--- config.mk ---
export PLATFORM = asap7
export DESIGN_NAME = s_port_byte_out
export DESIGN_NICKNAME = d
export VERILOG_FILES = /design/src/rtl/s_port_byte_out.sv
export SDC_FILE = /design/constraint.sdc
export NUM_CORES = 1
export LEC_CHECK = 0
export BUFFER_PORTS_ARGS = -buffer_cell BUFx2_ASAP7_75t_R
export CAP_MARGIN = 20
export CORE_MARGIN = 1
export CORE_UTILIZATION = 60
export CORNER = WC
export CTS_BUF_LIST = BUFx2_ASAP7_75t_R BUFx4_ASAP7_75t_R BUFx8_ASAP7_75t_R
export DETAILED_ROUTE_END_ITERATION = 10
export PLACE_DENSITY = 0.86
export SETUP_SLACK_MARGIN = 50.0
export SLEW_MARGIN = 20
export SYNTH_ARGS = -nofsm -noshare
export SYNTH_HDL_FRONTEND = slang
export SYNTH_SLANG_ARGS = --single-unit
--- constraint.sdc ---
# times in ps, capacitances in fF
create_clock -name clk -period 1400 [get_ports clk]
set_clock_uncertainty 15 [all_clocks]
set_input_delay 70 -clock clk [delete_from_list [all_inputs] [get_ports clk]]
set_output_delay 70 -clock clk [all_outputs]
set_load 1 [all_outputs]
--- src/rtl/s_port_byte_out.sv ---
// s_port_byte_out: serial byte transmitter fed by a small write FIFO.
// Define S_PORT_TX_ODD_PARITY_EN for odd parity; default is even parity.
module s_port_byte_out #(
   parameter logic [14:0] PERIOD_VALUE = 15'h43d1,
   parameter int unsigned STOP_BITS    = 1,
   parameter int unsigned FIFO_AW      = 2
) (
   input  logic               clk,
   input  logic               reset,
   input  logic [7:0]         byte_in,
   input  logic               byte_in_en,
   output logic               fifo_full,
   output logic [FIFO_AW:0]   fifo_level,
   output logic               overflow,
   output logic               tx_busy,
   output logic               s_out
);

   localparam int unsigned      DEPTH     = 2**FIFO_AW;
   localparam logic [FIFO_AW:0] LVL_FULL  = (FIFO_AW+1)'(DEPTH);
   localparam logic [2:0]       STOP_LAST = 3'(STOP_BITS-1);

   typedef enum logic [2:0] {
      IDLE,
      START,
      DATA,
      PARITY,
      STOP
   } state_t;

   state_t             r_state;
   state_t             w_state_nx;
   logic [14:0]        r_cnt;
   logic [14:0]        w_cnt_nx;
   logic [7:0]         r_shift;
   logic [7:0]         w_shift_nx;
   logic [2:0]         r_bit;
   logic [2:0]         w_bit_nx;
   logic               r_par;
   logic               w_par_nx;
   logic               r_sout;
   logic               w_sout_nx;
   logic               w_pop;

   logic [7:0]         r_mem [DEPTH];
   logic [FIFO_AW-1:0] r_wptr;
   logic [FIFO_AW-1:0] r_rptr;
   logic [FIFO_AW:0]   r_level;
   logic               r_full;
   logic               r_ovf;

   logic               w_wr;
   logic               w_has;
   logic               w_wrap;
   logic [7:0]         w_head;
   logic               w_head_par;

   assign w_wr   = byte_in_en && (r_level != LVL_FULL);
   assign w_has  = (r_level != '0);
   assign w_wrap = (r_cnt == PERIOD_VALUE);
   assign w_head = r_mem[r_rptr];

`ifdef S_PORT_TX_ODD_PARITY_EN
   assign w_head_par = ~^w_head;
`else
   assign w_head_par = ^w_head;
`endif

   // Storage needs no reset; pointers and level define validity.
   always_ff @(posedge clk) begin
      if (w_wr)
         r_mem[r_wptr] <= byte_in;
   end

   always_ff @(posedge clk) begin
      if (reset) begin
         r_wptr  <= '0;
         r_rptr  <= '0;
         r_level <= '0;
         r_full  <= 1'b0;
         r_ovf   <= 1'b0;
      end else begin
         r_ovf <= byte_in_en && (r_level == LVL_FULL);
         if (w_wr)
            r_wptr <= r_wptr + 1'b1;
         if (w_pop)
            r_rptr <= r_rptr + 1'b1;
         case ({w_wr, w_pop})
            2'b10: begin
               r_level <= r_level + 1'b1;
               r_full  <= (r_level + 1'b1) == LVL_FULL;
            end
            2'b01: begin
               r_level <= r_level - 1'b1;
               r_full  <= 1'b0;
            end
            default: ;
         endcase
      end
   end

   always_ff @(posedge clk) begin
      if (reset) begin
         r_state <= IDLE;
         r_cnt   <= '0;
         r_shift <= '0;
         r_bit   <= '0;
         r_par   <= 1'b0;
         r_sout  <= 1'b1;
      end else begin
         r_state <= w_state_nx;
         r_cnt   <= w_cnt_nx;
         r_shift <= w_shift_nx;
         r_bit   <= w_bit_nx;
         r_par   <= w_par_nx;
         r_sout  <= w_sout_nx;
      end
   end

   // r_bit indexes data bits in DATA and stop bits in STOP.
   always_comb begin
      w_state_nx = r_state;
      w_shift_nx = r_shift;
      w_bit_nx   = r_bit;
      w_par_nx   = r_par;
      w_sout_nx  = r_sout;
      w_pop      = 1'b0;
      w_cnt_nx   = (r_state == IDLE || w_wrap) ? '0 : r_cnt + 15'd1;

      unique case (r_state)
         IDLE: begin
            w_sout_nx = 1'b1;
            w_pop     = w_has;
         end
         START: begin
            if (w_wrap) begin
               w_state_nx = DATA;
               w_sout_nx  = r_shift[0];
               w_bit_nx   = '0;
            end
         end
         DATA: begin
            if (w_wrap) begin
               if (r_bit == 3'd7) begin
                  w_state_nx = PARITY;
                  w_sout_nx  = r_par;
               end else begin
                  w_shift_nx = r_shift >> 1;
                  w_sout_nx  = r_shift[1];
                  w_bit_nx   = r_bit + 3'd1;
               end
            end
         end
         PARITY: begin
            if (w_wrap) begin
               w_state_nx = STOP;
               w_sout_nx  = 1'b1;
               w_bit_nx   = '0;
            end
         end
         STOP: begin
            if (w_wrap) begin
               if (r_bit == STOP_LAST) begin
                  w_state_nx = IDLE;
                  w_pop      = w_has;
               end else begin
                  w_bit_nx = r_bit + 3'd1;
               end
            end
         end
         default: begin
            w_state_nx = IDLE;
            w_sout_nx  = 1'b1;
         end
      endcase

      if (w_pop) begin
         w_state_nx = START;
         w_shift_nx = w_head;
         w_par_nx   = w_head_par;
         w_sout_nx  = 1'b0;
         w_bit_nx   = '0;
      end
   end

   assign s_out      = r_sout;
   assign tx_busy    = (r_state != IDLE);
   assign fifo_level = r_level;
   assign fifo_full  = r_full;
   assign overflow   = r_ovf;

endmodule
==> out/results.tsv, run 1 <==
stage	metric	value	unit
layout	area_growth	8.27	%
logic_synthesis	syn_avg_cell_area	0.124	um2
worst_setup_path	cp.buffers_inverters	1	
grt	grt_pass1_wl	1340	um
worst_setup_path	startpoint_type	register	
outcome	status	finished clean	
floorplanning	die_area	129	um2
timing	period_share	40.1	%
worst_setup_path	timing.rr.start	r_cnt[0]$_SDFF_PP0_	
route	avgRoutedWirePerCell	1.55	um
grt	track_usage	8.13	%
worst_setup_path	timing.rr.end	fifo_level[0]$_SDFFE_PP0P_	
grt	grt_pass1_vias	3141	
route	drc_errors	0	
clock_tree	clockRootBuffer	BUFx2	
timing	finalHoldViolations	0	
worst_setup_path	slowest_stage	DFFHQNx1	
logic_synthesis	yosysUniqueCellTypes	28	
timing	tightest_slew	228	ps
timing	rsz0062_at_grt	false	
route	vias	3456	
min_path	hold_path_class	in -> reg	
route	first_iter_violations	143	
logic_synthesis	synth-seq-cells	74	
floorplanning	core-area	85.8	um2
worst_setup_path	crit_path_end	fifo_level[0]$_SDFFE_PP0P_	
worst_setup_path	arrival	624	ps
floorplanning	num_rows	34	
worst_setup_path	startpoint	r_cnt[0]$_SDFF_PP0_	
logic_synthesis	synth_nets	435	
clock_tree	ctsHoldBuffers	10	
clock_tree	cts.clk_slew.worst_paths	62	ps
placed_design	portBuffers	17	
layout	fin_util	66.5	%
layout	design_area	57.1	um2
worst_setup_path	cp_max_fo	17	
logic_synthesis	netlist_area	52.7	um2
clock_tree	cts_tree	done	
layout	insertedDiodeCount	0	
worst_setup_path	worst-path-stages	7	
layout	most-common-layout-cells	73 x DFFHQNx1, 52 x AO21x1, 51 x NOR2x1, 46 x INVx1, 41 x BUFx2	
logic_synthesis	ys_seq_area_share	40.9	%
worst_setup_path	rrSetupSlack	839	ps
worst_setup_path	reg2reg_depth	7	
floorplanning	ios	18	
layout	final_common_cell	DFFHQNx1	
layout	fin_nets	455	
floorplanning	fp.dieH	11.4	um
logic_synthesis	netlist_instances	424	
clock_tree	cts_buffers	9	
timing	hold-worst-slack	9.02	ps
grt	grt_max_degree	33	
worst_setup_path	cp_data_required_time	1462	ps
timing	slew_viol_final	0	
timing	tns	0	ps
route	vias_per_cell	6.68	
worst_setup_path	cp_common_cell	XNOR2x2	
pwr	finalPower	0.194	mW
layout	drive_gt1_share	26.1	%
pwr	peakVddDrop	0.927	mV
placed_design	place_area	54.2	um2
worst_setup_path	path_delay_family	simple AND/OR/NAND/NOR gates	
floorplanning	initial_core_util	61.5	%
clock_tree	cts.path.max_buffers	2	
timing	setup_viol	0	
timing	max_freq	1780	MHz
run	maxCapViolCount	0	
timing	slew_headroom	28.8	%
grt	gr-total-overflow	0	
clock_tree	cts_setup_buffers	0	
pwr	power.leakage	649	nW
route	routed_wl	800	um
logic_synthesis	yosys_warnings	1	
clock_tree	ctsResizeCount	0	
timing	period_needed	561	ps
clock_tree	cts-htree-levels	3	
placed_design	place_congestion	0.551	
route	drtAntennaViolNets	0	
worst_setup_path	path_class	reg -> reg	
clock_tree	insertion_delay	103	ps
floorplanning	die_x	11.4	um
route	firstDrtPassIters	4	
worst_setup_path	path_cells	INVx1 > AND4x1 > AND5x1 > OA21x2 > XNOR2x2 > XNOR2x2 > AND2x2	
clock_tree	clkSinkCount	74	
placed_design	dp_hpwl	557	um
pwr	powerDensity	3400	mW/mm2
worst_setup_path	slowest_delay	115	ps
worst_setup_path	endpoint_kind	register	
==> kinds of logic (layout without fill, tap and decap cells) <==
| kind of cell | Yosys count | after routing | synth area share, % |
|---|---|---|---|
| AOI/OAI and AO/OA | 92 | 92 | 17.4 |
| xor gates and xnor gates | 16 | 16 | 4.90 |
| buffers and inverters | 69 | 94 | 7.22 |
| DFF | 74 | 74 | 40.9 |
| and+or+nand+nor | 173 | 173 | 29.5 |
==> worst min-delay path by stage <==
| stage | cells after the start | startpoint | to | slack (ps) |
|---|---|---|---|---|
| 6_report | 3 | byte_in[7] | r_mem[0][7]$_DFFE_PP_ | 9 |
| 5_1_grt | 3 | byte_in[5] | r_mem[3][5]$_DFFE_PP_ | 1 |
| 4_1_cts | 3 | byte_in[2] | r_mem[0][2]$_DFFE_PP_ | 5 |
| 3_5_place_dp | 2 | r_shift[7]$_SDFFE_PP0P_ | r_shift[7]$_SDFFE_PP0P_ | 84 |
| 3_3_place_gp | 2 | r_shift[7]$_SDFFE_PP0P_ | r_shift[7]$_SDFFE_PP0P_ | 82 |
| 2_1_floorplan | 1 | byte_in[6] | r_mem[1][6]$_DFFE_PP_ | 68 |
==> state kept, by name (all words and copies together), names as in the netlist, 2 cells and up, named ones only <==
name and cells:
r_cnt 15, fifo_level 3, r_bit 3, r_mem 32
r_state 3, r_wptr 2, r_rptr 2, r_shift 8
==> worst min-delay path, delay by kind of cell <==
kind | cells | cell delay (ps)
buf+inv | 2 | 54
compound gates | 1 | 32
==> metrics by stage <==
stage / setup slack, ps / cells
floorplan: 899 / 424
global placement: 865 / 486
detailed placement: 858 / 486
CTS: 843 / 512
global route: 827 / 517
finish: 839 / 517
==> synthesized netlist by cell type <==
| cell type | count | area (um2) |
|---|---|---|
| AO221x1 | 1 | 0.146 |
| AND2x4 | 1 | 0.146 |
| OAI21x1 | 5 | 0.583 |
| NAND2x1 | 35 | 3.06 |
| BUFx3 | 3 | 0.262 |
| XNOR2x2 | 13 | 2.08 |
| BUFx6f | 1 | 0.146 |
| AND4x1 | 3 | 0.306 |
| BUFx2 | 19 | 1.39 |
| OR2x2 | 9 | 0.787 |
| AOI21x1 | 6 | 0.700 |
| AO21x1 | 52 | 4.55 |
| AND5x1 | 3 | 0.350 |
| INVx1 | 46 | 2.01 |
| NOR3x1 | 1 | 0.160 |
| OA21x2 | 9 | 0.919 |
| AND2x2 | 15 | 1.31 |
| OR5x1 | 1 | 0.117 |
| AOI211x1 | 1 | 0.175 |
| NOR2x2 | 1 | 0.146 |
| DFFHQNx1 | 74 | 21.6 |
| AND3x1 | 28 | 2.45 |
| XNOR2x1 | 1 | 0.175 |
| OR4x1 | 6 | 0.612 |
| NOR2x1 | 51 | 4.46 |
| OA211x2 | 18 | 2.10 |
| XOR2x2 | 2 | 0.321 |
| OR3x1 | 19 | 1.66 |
==> routing by layer <==
layer	GRT usage, %	wire (um)	vias to the layer above
M7	0	0	-
M6	0	0	0
M5	3.08	26	0
M4	2.30	69	27
M3	15.3	377	153
M2	19.2	326	1840
M1	-	-	1436
==> report_power, final <==
| part | total, mW | switching (mW) | internal [mW] |
|---|---|---|---|
| clock network | 0.0282 | 0.0190 | 0.00918 |
| registers | 0.0872 | 0.0128 | 0.0743 |
| logic | 0.0783 | 0.0330 | 0.0449 |
==> area by class of cell <==
cell class | count | area [um2]
multi-input combinational | 281 | 27.3
timing repair buffer | 32 | 2.33
fill | 448 | 28.7
clock buffer | 10 | 0.831
tap | 68 | 1.98
inverter | 46 | 2.01
sequential | 74 | 21.6
clock inverter | 6 | 0.991
Note: power is estimated with default switching activity, not from simulation.
==> inputs of run 2 (changes only) <==
--- a/config.mk
+++ b/config.mk
@@ -8,7 +8,7 @@
 export BUFFER_PORTS_ARGS = -buffer_cell BUFx2_ASAP7_75t_R
 export CAP_MARGIN = 20
 export CORE_MARGIN = 1
-export CORE_UTILIZATION = 60
+export CORE_UTILIZATION = 57
 export CORNER = WC
 export CTS_BUF_LIST = BUFx2_ASAP7_75t_R BUFx4_ASAP7_75t_R BUFx8_ASAP7_75t_R
 export DETAILED_ROUTE_END_ITERATION = 10
==> constraint.sdc (replaced) <==
# times in ps, capacitances in fF
create_clock -name clk -period 470 [get_ports clk]
set_clock_uncertainty 15 [all_clocks]
set_input_delay 23.5 -clock clk [delete_from_list [all_inputs] [get_ports clk]]
set_output_delay 23.5 -clock clk [all_outputs]
set_load 1 [all_outputs]
==> run 2 against run 1 <==
Net effect:
- the flow now finishes with violations (setup timing)
- via count up 8.9%
- combinational power rose to 3.5 times the previous value
- cell area up 11%
- routed wire length up 13%
- register-to-register slack worse by 860 ps
- die area up 4.3%
- sequential share of layout area down 3.6 points
- critical path type unchanged
- hold slack worse by 2.1 ps
==> out/results.tsv, run 2 (synthesis results as in run 1) <==
stage	metric	value	unit	change
clock_tree	cts.clk_slew.worst_paths	64	ps	+2 ps
pwr	power.leakage	787	nW	+21%
grt	track_usage	8.32	%	+0.20 points
route	routed-wl-m3	473	um	+25%
timing	finalHoldViolations	0		unchanged
layout	multi_input_area	27.7	um2	+1.3%
worst_setup_path	cp_common_cell	OR4x1		
timing	timing.final.ws_setup	-17.8	ps	-857 ps
timing	hold-worst-slack	6.93	ps	-2.08 ps
timing	rsz0062_at_grt	true		
clock_tree	cts_tree	done		
worst_setup_path	path_class	reg -> reg		
timing	tightest_slew	90.6	ps	-137 ps
grt	grt_max_degree	18		-45%
clock_tree	insertion_delay	101	ps	-3 ps
run	maxCapViolCount	0		unchanged
route	vias_per_cell	6.32		-5.4%
layout	drive_gt1_share	37.7	%	+12 points
route	wirelength_m2	345	um	+5.8%
timing	tns	-140	ps	-140 ps
grt	grt_pass1_vias	3519		+12%
timing	setup_viol	12		+12
pwr	peakVddDrop	3.24	mV	+250%
layout	most-common-layout-cells	96 x BUFx2, 73 x DFFHQNx1, 52 x AO21x1, 51 x NOR2x1, 44 x INVx1		
route	drc_errors	0		unchanged
worst_setup_path	endpoint_kind	register		
timing	period_share	104	%	+64 points
layout	largest_reg_flops	32		unchanged
min_path	hold_path_class	in -> reg		
floorplanning	initial_core_util	58.4	%	-3.1 points
floorplanning	die_x	11.6	um	+2.1%
floorplanning	die_area	135	um2	+4.3%
layout	fin_nets	531		+17%
timing	max_freq	2050	MHz	+15%
outcome	status	complete, but fails checks		
placed_design	portBuffers	17		unchanged
worst_setup_path	arrival	550	ps	-74 ps
pwr	powerDensity	9550	mW/mm2	+180%
grt	gr-total-overflow	0		unchanged
clock_tree	clkSinkCount	74		unchanged
timing	slew_headroom	71.7	%	+43 points
timing	slew_viol_final	0		unchanged
worst_setup_path	slowest_stage	DFFHQNx1		
route	firstDrtPassIters	3		-1
route	wl_m4	66	um	-4.3%
worst_setup_path	cp_data_required_time	532	ps	-930 ps
layout	insertedDiodeCount	0		unchanged
clock_tree	cts-htree-levels	3		unchanged
layout	seqCellArea	21.6	um2	unchanged
worst_setup_path	slowest_delay	92	ps	-23 ps
route	routed_wl	901	um	+13%
timing	period_needed	488	ps	-73.4 ps
clock_tree	clockRootBuffer	BUFx2		
floorplanning	num_rows	35		+2.9%
placed_design	dp_hpwl	617	um	+11%
layout	area_growth	19.8	%	
floorplanning	core-area	90.3	um2	+5.3%
route	first_iter_violations	75		-48%
layout	final_common_cell	BUFx2		
outcome	violations	setup timing		
worst_setup_path	path_cells	OR4x1 > OR4x1 > OR5x1 > BUFx6f > OR2x2 > OA211x2 > NOR2x1		
layout	fillCellCount	428		-4.5%
floorplanning	fp.dieH	11.6	um	+2.1%
floorplanning	ios	18		unchanged
clock_tree	cts.path.max_buffers	2		unchanged
clock_tree	cts_buffers	9		unchanged
route	vias	3762		+8.9%
layout	largest_registers	r_mem (32), r_cnt (15), r_shift (8)		
grt	grt_pass1_wl	1500	um	+12%
layout	top_register	r_mem		
worst_setup_path	startpoint_type	register		
placed_design	place_congestion	0.571		+3.8%
route	drtAntennaViolNets	0		unchanged
route	avgRoutedWirePerCell	1.51	um	-2.1%
worst_setup_path	cp_max_fo	7		-10
[run 2: cell types whose count changed in the layout (fill, tap and decap cells not counted), sizes merged]
cell     before  now
BUF          42  117
CKINVDC       2    0
INV          50   52
AND3         28   29
[run 2: final timing paths]
path	cells after the start	start	to	slack, ps
hold / removal	5	byte_in_en	fifo_level[1]$_SDFFE_PP0P_	7
hold reg to reg	2	r_shift[7]$_SDFFE_PP0P_	r_shift[7]$_SDFFE_PP0P_	80
setup reg to reg	7	r_cnt[8]$_SDFF_PP0_	r_shift[4]$_SDFFE_PP0P_	-18
setup / recovery	7	r_cnt[8]$_SDFF_PP0_	r_shift[4]$_SDFFE_PP0P_	-18
[run 2: per-layer routing]
metal  GRT usage [%]  part of all wire (%)  up-vias
M3              17.9                    52      178
M6                 0                     0        0
M2              17.9                    38     1975
M5              2.42                   1.7        0
M4              2.04                   7.3       19
M1                 -                     -     1590
M7                 0                     0        -
[run 2: timing repair]
item	in CTS	in global routing
hold buffers	30	0
setup buffers	9	6
gates resized for setup	8	11
gates cloned	0	1
endpoints found under the hold margin	45	0
setup endpoints to repair	29	68
pin swaps	15	6
[run 2: stage by stage]
step	instances	area, um2	worst slack [ps]	power, mW	utilization [%]
floorplan	424	53.2	-20.4	0.485	-
global placement	533	57.9	-3.91	0.515	64.1
detailed placement	533	57.9	-10.2	0.520	64.1
CTS	588	62.2	-16.6	0.598	68.9
global route	595	63.1	-29.1	0.623	69.9
finish	595	63.1	-17.8	0.603	69.9
[run 2: layout make-up]
| class | count | share of cell area, % |
|---|---|---|
| tap | 70 | 3.23 |
| inverter | 46 | 3.23 |
| sequential | 74 | 34.2 |
| clock buffer | 10 | 1.15 |
| clock inverter | 6 | 0.808 |
| multi-input combinational | 282 | 43.8 |
| timing repair buffer | 107 | 13.5 |
[run 2: power breakdown]
part	switching [mW]	total (mW)	internal, mW
logic	0.116	0.274	0.158
clock network	0.0540	0.0763	0.0222
registers	0.0307	0.252	0.221
total	0.200	0.603	0.402
[run 2: critical path, delay by kind of cell, from the launching register on]
kind | cells | cell delay, ps
AO/OA/AOI/OAI | 1 | 54
flip-flops | 1 | 92
buffers and inverters | 1 | 40
AND/OR/NAND/NOR | 5 | 267
==> inputs of run 3 (changes only) <==
--- a/config.mk
+++ b/config.mk
@@ -12,8 +12,10 @@
 export CORNER = WC
 export CTS_BUF_LIST = BUFx2_ASAP7_75t_R BUFx4_ASAP7_75t_R BUFx8_ASAP7_75t_R
 export DETAILED_ROUTE_END_ITERATION = 10
+export GPL_ROUTABILITY_DRIVEN = 0
 export PLACE_DENSITY = 0.86
 export SETUP_SLACK_MARGIN = 50.0
+export SKIP_CTS_REPAIR_TIMING = 1
 export SLEW_MARGIN = 20
 export SYNTH_ARGS = -nofsm -noshare
 export SYNTH_HDL_FRONTEND = slang
==> run 3 against run 2 <==
Net effect:
- the run still ends with setup timing unresolved
- maximum frequency decreased by 0.87%
- sequential share of layout area about the same
- non-clock buffer count increased by 1
- sequential power about the same
- sequential cell count unchanged
- hold slack got worse by 1.9 ps
- die area unchanged
- largest cell class unchanged
==> out/results.tsv, run 3 (synthesis results as in run 1) <==
stage	metric	value	unit	change
outcome	status	complete, but fails checks		
outcome	violations	setup timing		
timing	tns	-153	ps	-12.7 ps
layout	largest_reg_flops	32		unchanged
pwr	power.leakage	791	nW	+0.57%
clock_tree	cts.clk_slew.worst_paths	65	ps	about the same
floorplanning	fp.dieH	11.6	um	unchanged
worst_setup_path	rrSetupSlack	-22	ps	-4 ps
timing	tightest_slew	92.2	ps	+1.60 ps
pwr	peakVddDrop	3.37	mV	+4.1%
worst_setup_path	startpoint	r_cnt[8]$_SDFF_PP0_		
placed_design	portBuffers	17		unchanged
route	firstDrtPassIters	4		+1
route	routed_wl	897	um	-0.44%
layout	fin_util	70.0	%	about the same
timing	slew_headroom	71.2	%	-0.50 points
placed_design	dp_cells	533		unchanged
clock_tree	cts_tree	done		
layout	final_common_cell	BUFx2		
worst_setup_path	arrival	553	ps	+3 ps
layout	insertedDiodeCount	0		unchanged
layout	design_area	63.2	um2	about the same
floorplanning	die_area	135	um2	unchanged
placed_design	pre_cts_ws	-10.2	ps	unchanged
grt	grt_max_degree	18		unchanged
layout	most-common-layout-cells	89 x BUFx2, 73 x DFFHQNx1, 52 x AO21x1, 51 x NOR2x1, 45 x INVx1		
timing	setup_viol	10		-2
timing	period_share	105	%	+0.91 points
worst_setup_path	endpoint_kind	register		
route	vias_per_cell	6.33		about the same
clock_tree	clockRootBuffer	BUFx2		
clock_tree	cts.path.max_buffers	2		unchanged
layout	instances_no_fill	595		unchanged
layout	top_register	r_mem		
worst_setup_path	timing.rr.end	r_shift[4]$_SDFFE_PP0P_		
grt	track_usage	7.89	%	-0.43 points
grt	gr-total-overflow	0		unchanged
worst_setup_path	startpoint_type	register		
timing	period_needed	492	ps	+4.29 ps
min_path	hold_path_class	in -> reg		
clock_tree	clkSinkCount	74		unchanged
clock_tree	cts-htree-levels	3		unchanged
layout	fin_nets	531		unchanged
timing	max_freq	2030	MHz	-0.87%
timing	rsz0062_at_grt	true		
worst_setup_path	cp_max_fo	7		unchanged
run	maxCapViolCount	0		unchanged
floorplanning	die_x	11.6	um	unchanged
route	drc_errors	0		unchanged
floorplanning	ios	18		unchanged
route	vias	3765		+0.080%
floorplanning	num_rows	35		unchanged
pwr	powerDensity	9720	mW/mm2	+1.8%
layout	largest_registers	r_mem (32), r_cnt (15), r_shift (8)		
timing	timing.final.ws_setup	-22.1	ps	-4.29 ps
clock_tree	cts_buffers	9		unchanged
timing	finalHoldViolations	0		unchanged
route	avgRoutedWirePerCell	1.51	um	-0.44%
placed_design	dp_hpwl	617	um	unchanged
floorplanning	core-area	90.3	um2	unchanged
placed_design	place_area	57.9	um2	unchanged
worst_setup_path	timing.rr.start	r_cnt[8]$_SDFF_PP0_		
floorplanning	initial_core_util	58.4	%	unchanged
worst_setup_path	crit_path_end	r_shift[4]$_SDFFE_PP0P_		
route	first_iter_violations	91		+21%
clock_tree	insertion_delay	101	ps	about the same
timing	hold-worst-slack	5.00	ps	-1.93 ps
grt	grt_pass1_vias	3342		-5.0%
pwr	finalPower	0.614	mW	+1.9%
worst_setup_path	path_class	reg -> reg		
route	drtAntennaViolNets	0		unchanged
grt	grt_pass1_wl	1420	um	-5.6%
worst_setup_path	reg2reg_depth	7		unchanged
worst_setup_path	cp_data_required_time	531	ps	about the same
layout	area_growth	19.9	%	about the same
layout	drive_gt1_share	37.3	%	-0.38 points
timing	slew_viol_final	0		unchanged
run 3: cell types whose count changed in the layout (fill, tap and decap cells not counted), moves of 3 or more:
cell / previous run / this run
BUFx4f: 3 / 0
BUFx2: 96 / 89
BUFx6f: 6 / 9
BUFx3: 12 / 20
run 3: how the worst min path moves through the flow:
stage / startpoint / to / slack [ps] / cells after the start
6_report: byte_in_en / fifo_level[1]$_SDFFE_PP0P_ / 5 / 5
5_1_grt: byte_in_en / fifo_level[1]$_SDFFE_PP0P_ / 5 / 5
4_1_cts: byte_in[0] / r_mem[0][0]$_DFFE_PP_ / -66 / 2
3_5_place_dp: byte_in[4] / r_mem[1][4]$_DFFE_PP_ / 54 / 2
3_3_place_gp: byte_in[6] / r_mem[3][6]$_DFFE_PP_ / 53 / 2
2_1_floorplan: byte_in[6] / r_mem[1][6]$_DFFE_PP_ / 21 / 1
run 3: critical path, stage by stage (launching register included):
cell and delay (ps):
DFFHQNx1 93, OR4x1 68, OR4x1 59, OR5x1 89
BUFx6f 40, OR2x2 35, OA211x2 54, NOR2x1 18
run 3: metal layers:
metal	routed length [um]	up-vias	global-route usage (%)	part of all wire (%)
M7	0	-	0	0
M3	462	173	16.7	52
M1	-	1588	-	-
M6	0	0	0	0
M4	64	14	2.10	7.1
M2	355	1990	17.0	40
M5	15	0	2.45	1.7
run 3: final cells by class:
| cell class | instances | area, um2 |
|---|---|---|
| inverter | 46 | 2.03 |
| tap | 70 | 2.04 |
| sequential | 74 | 21.6 |
| timing repair buffer | 108 | 8.82 |
| clock inverter | 6 | 0.510 |
| fill | 434 | 27.1 |
| multi-input combinational | 281 | 27.5 |
| clock buffer | 10 | 0.729 |
run 3: where the power goes:
group / switching (mW) / internal (mW) / total (mW)
combinational: 0.118 / 0.167 / 0.286
clock: 0.0544 / 0.0222 / 0.0767
sequential: 0.0306 / 0.221 / 0.252
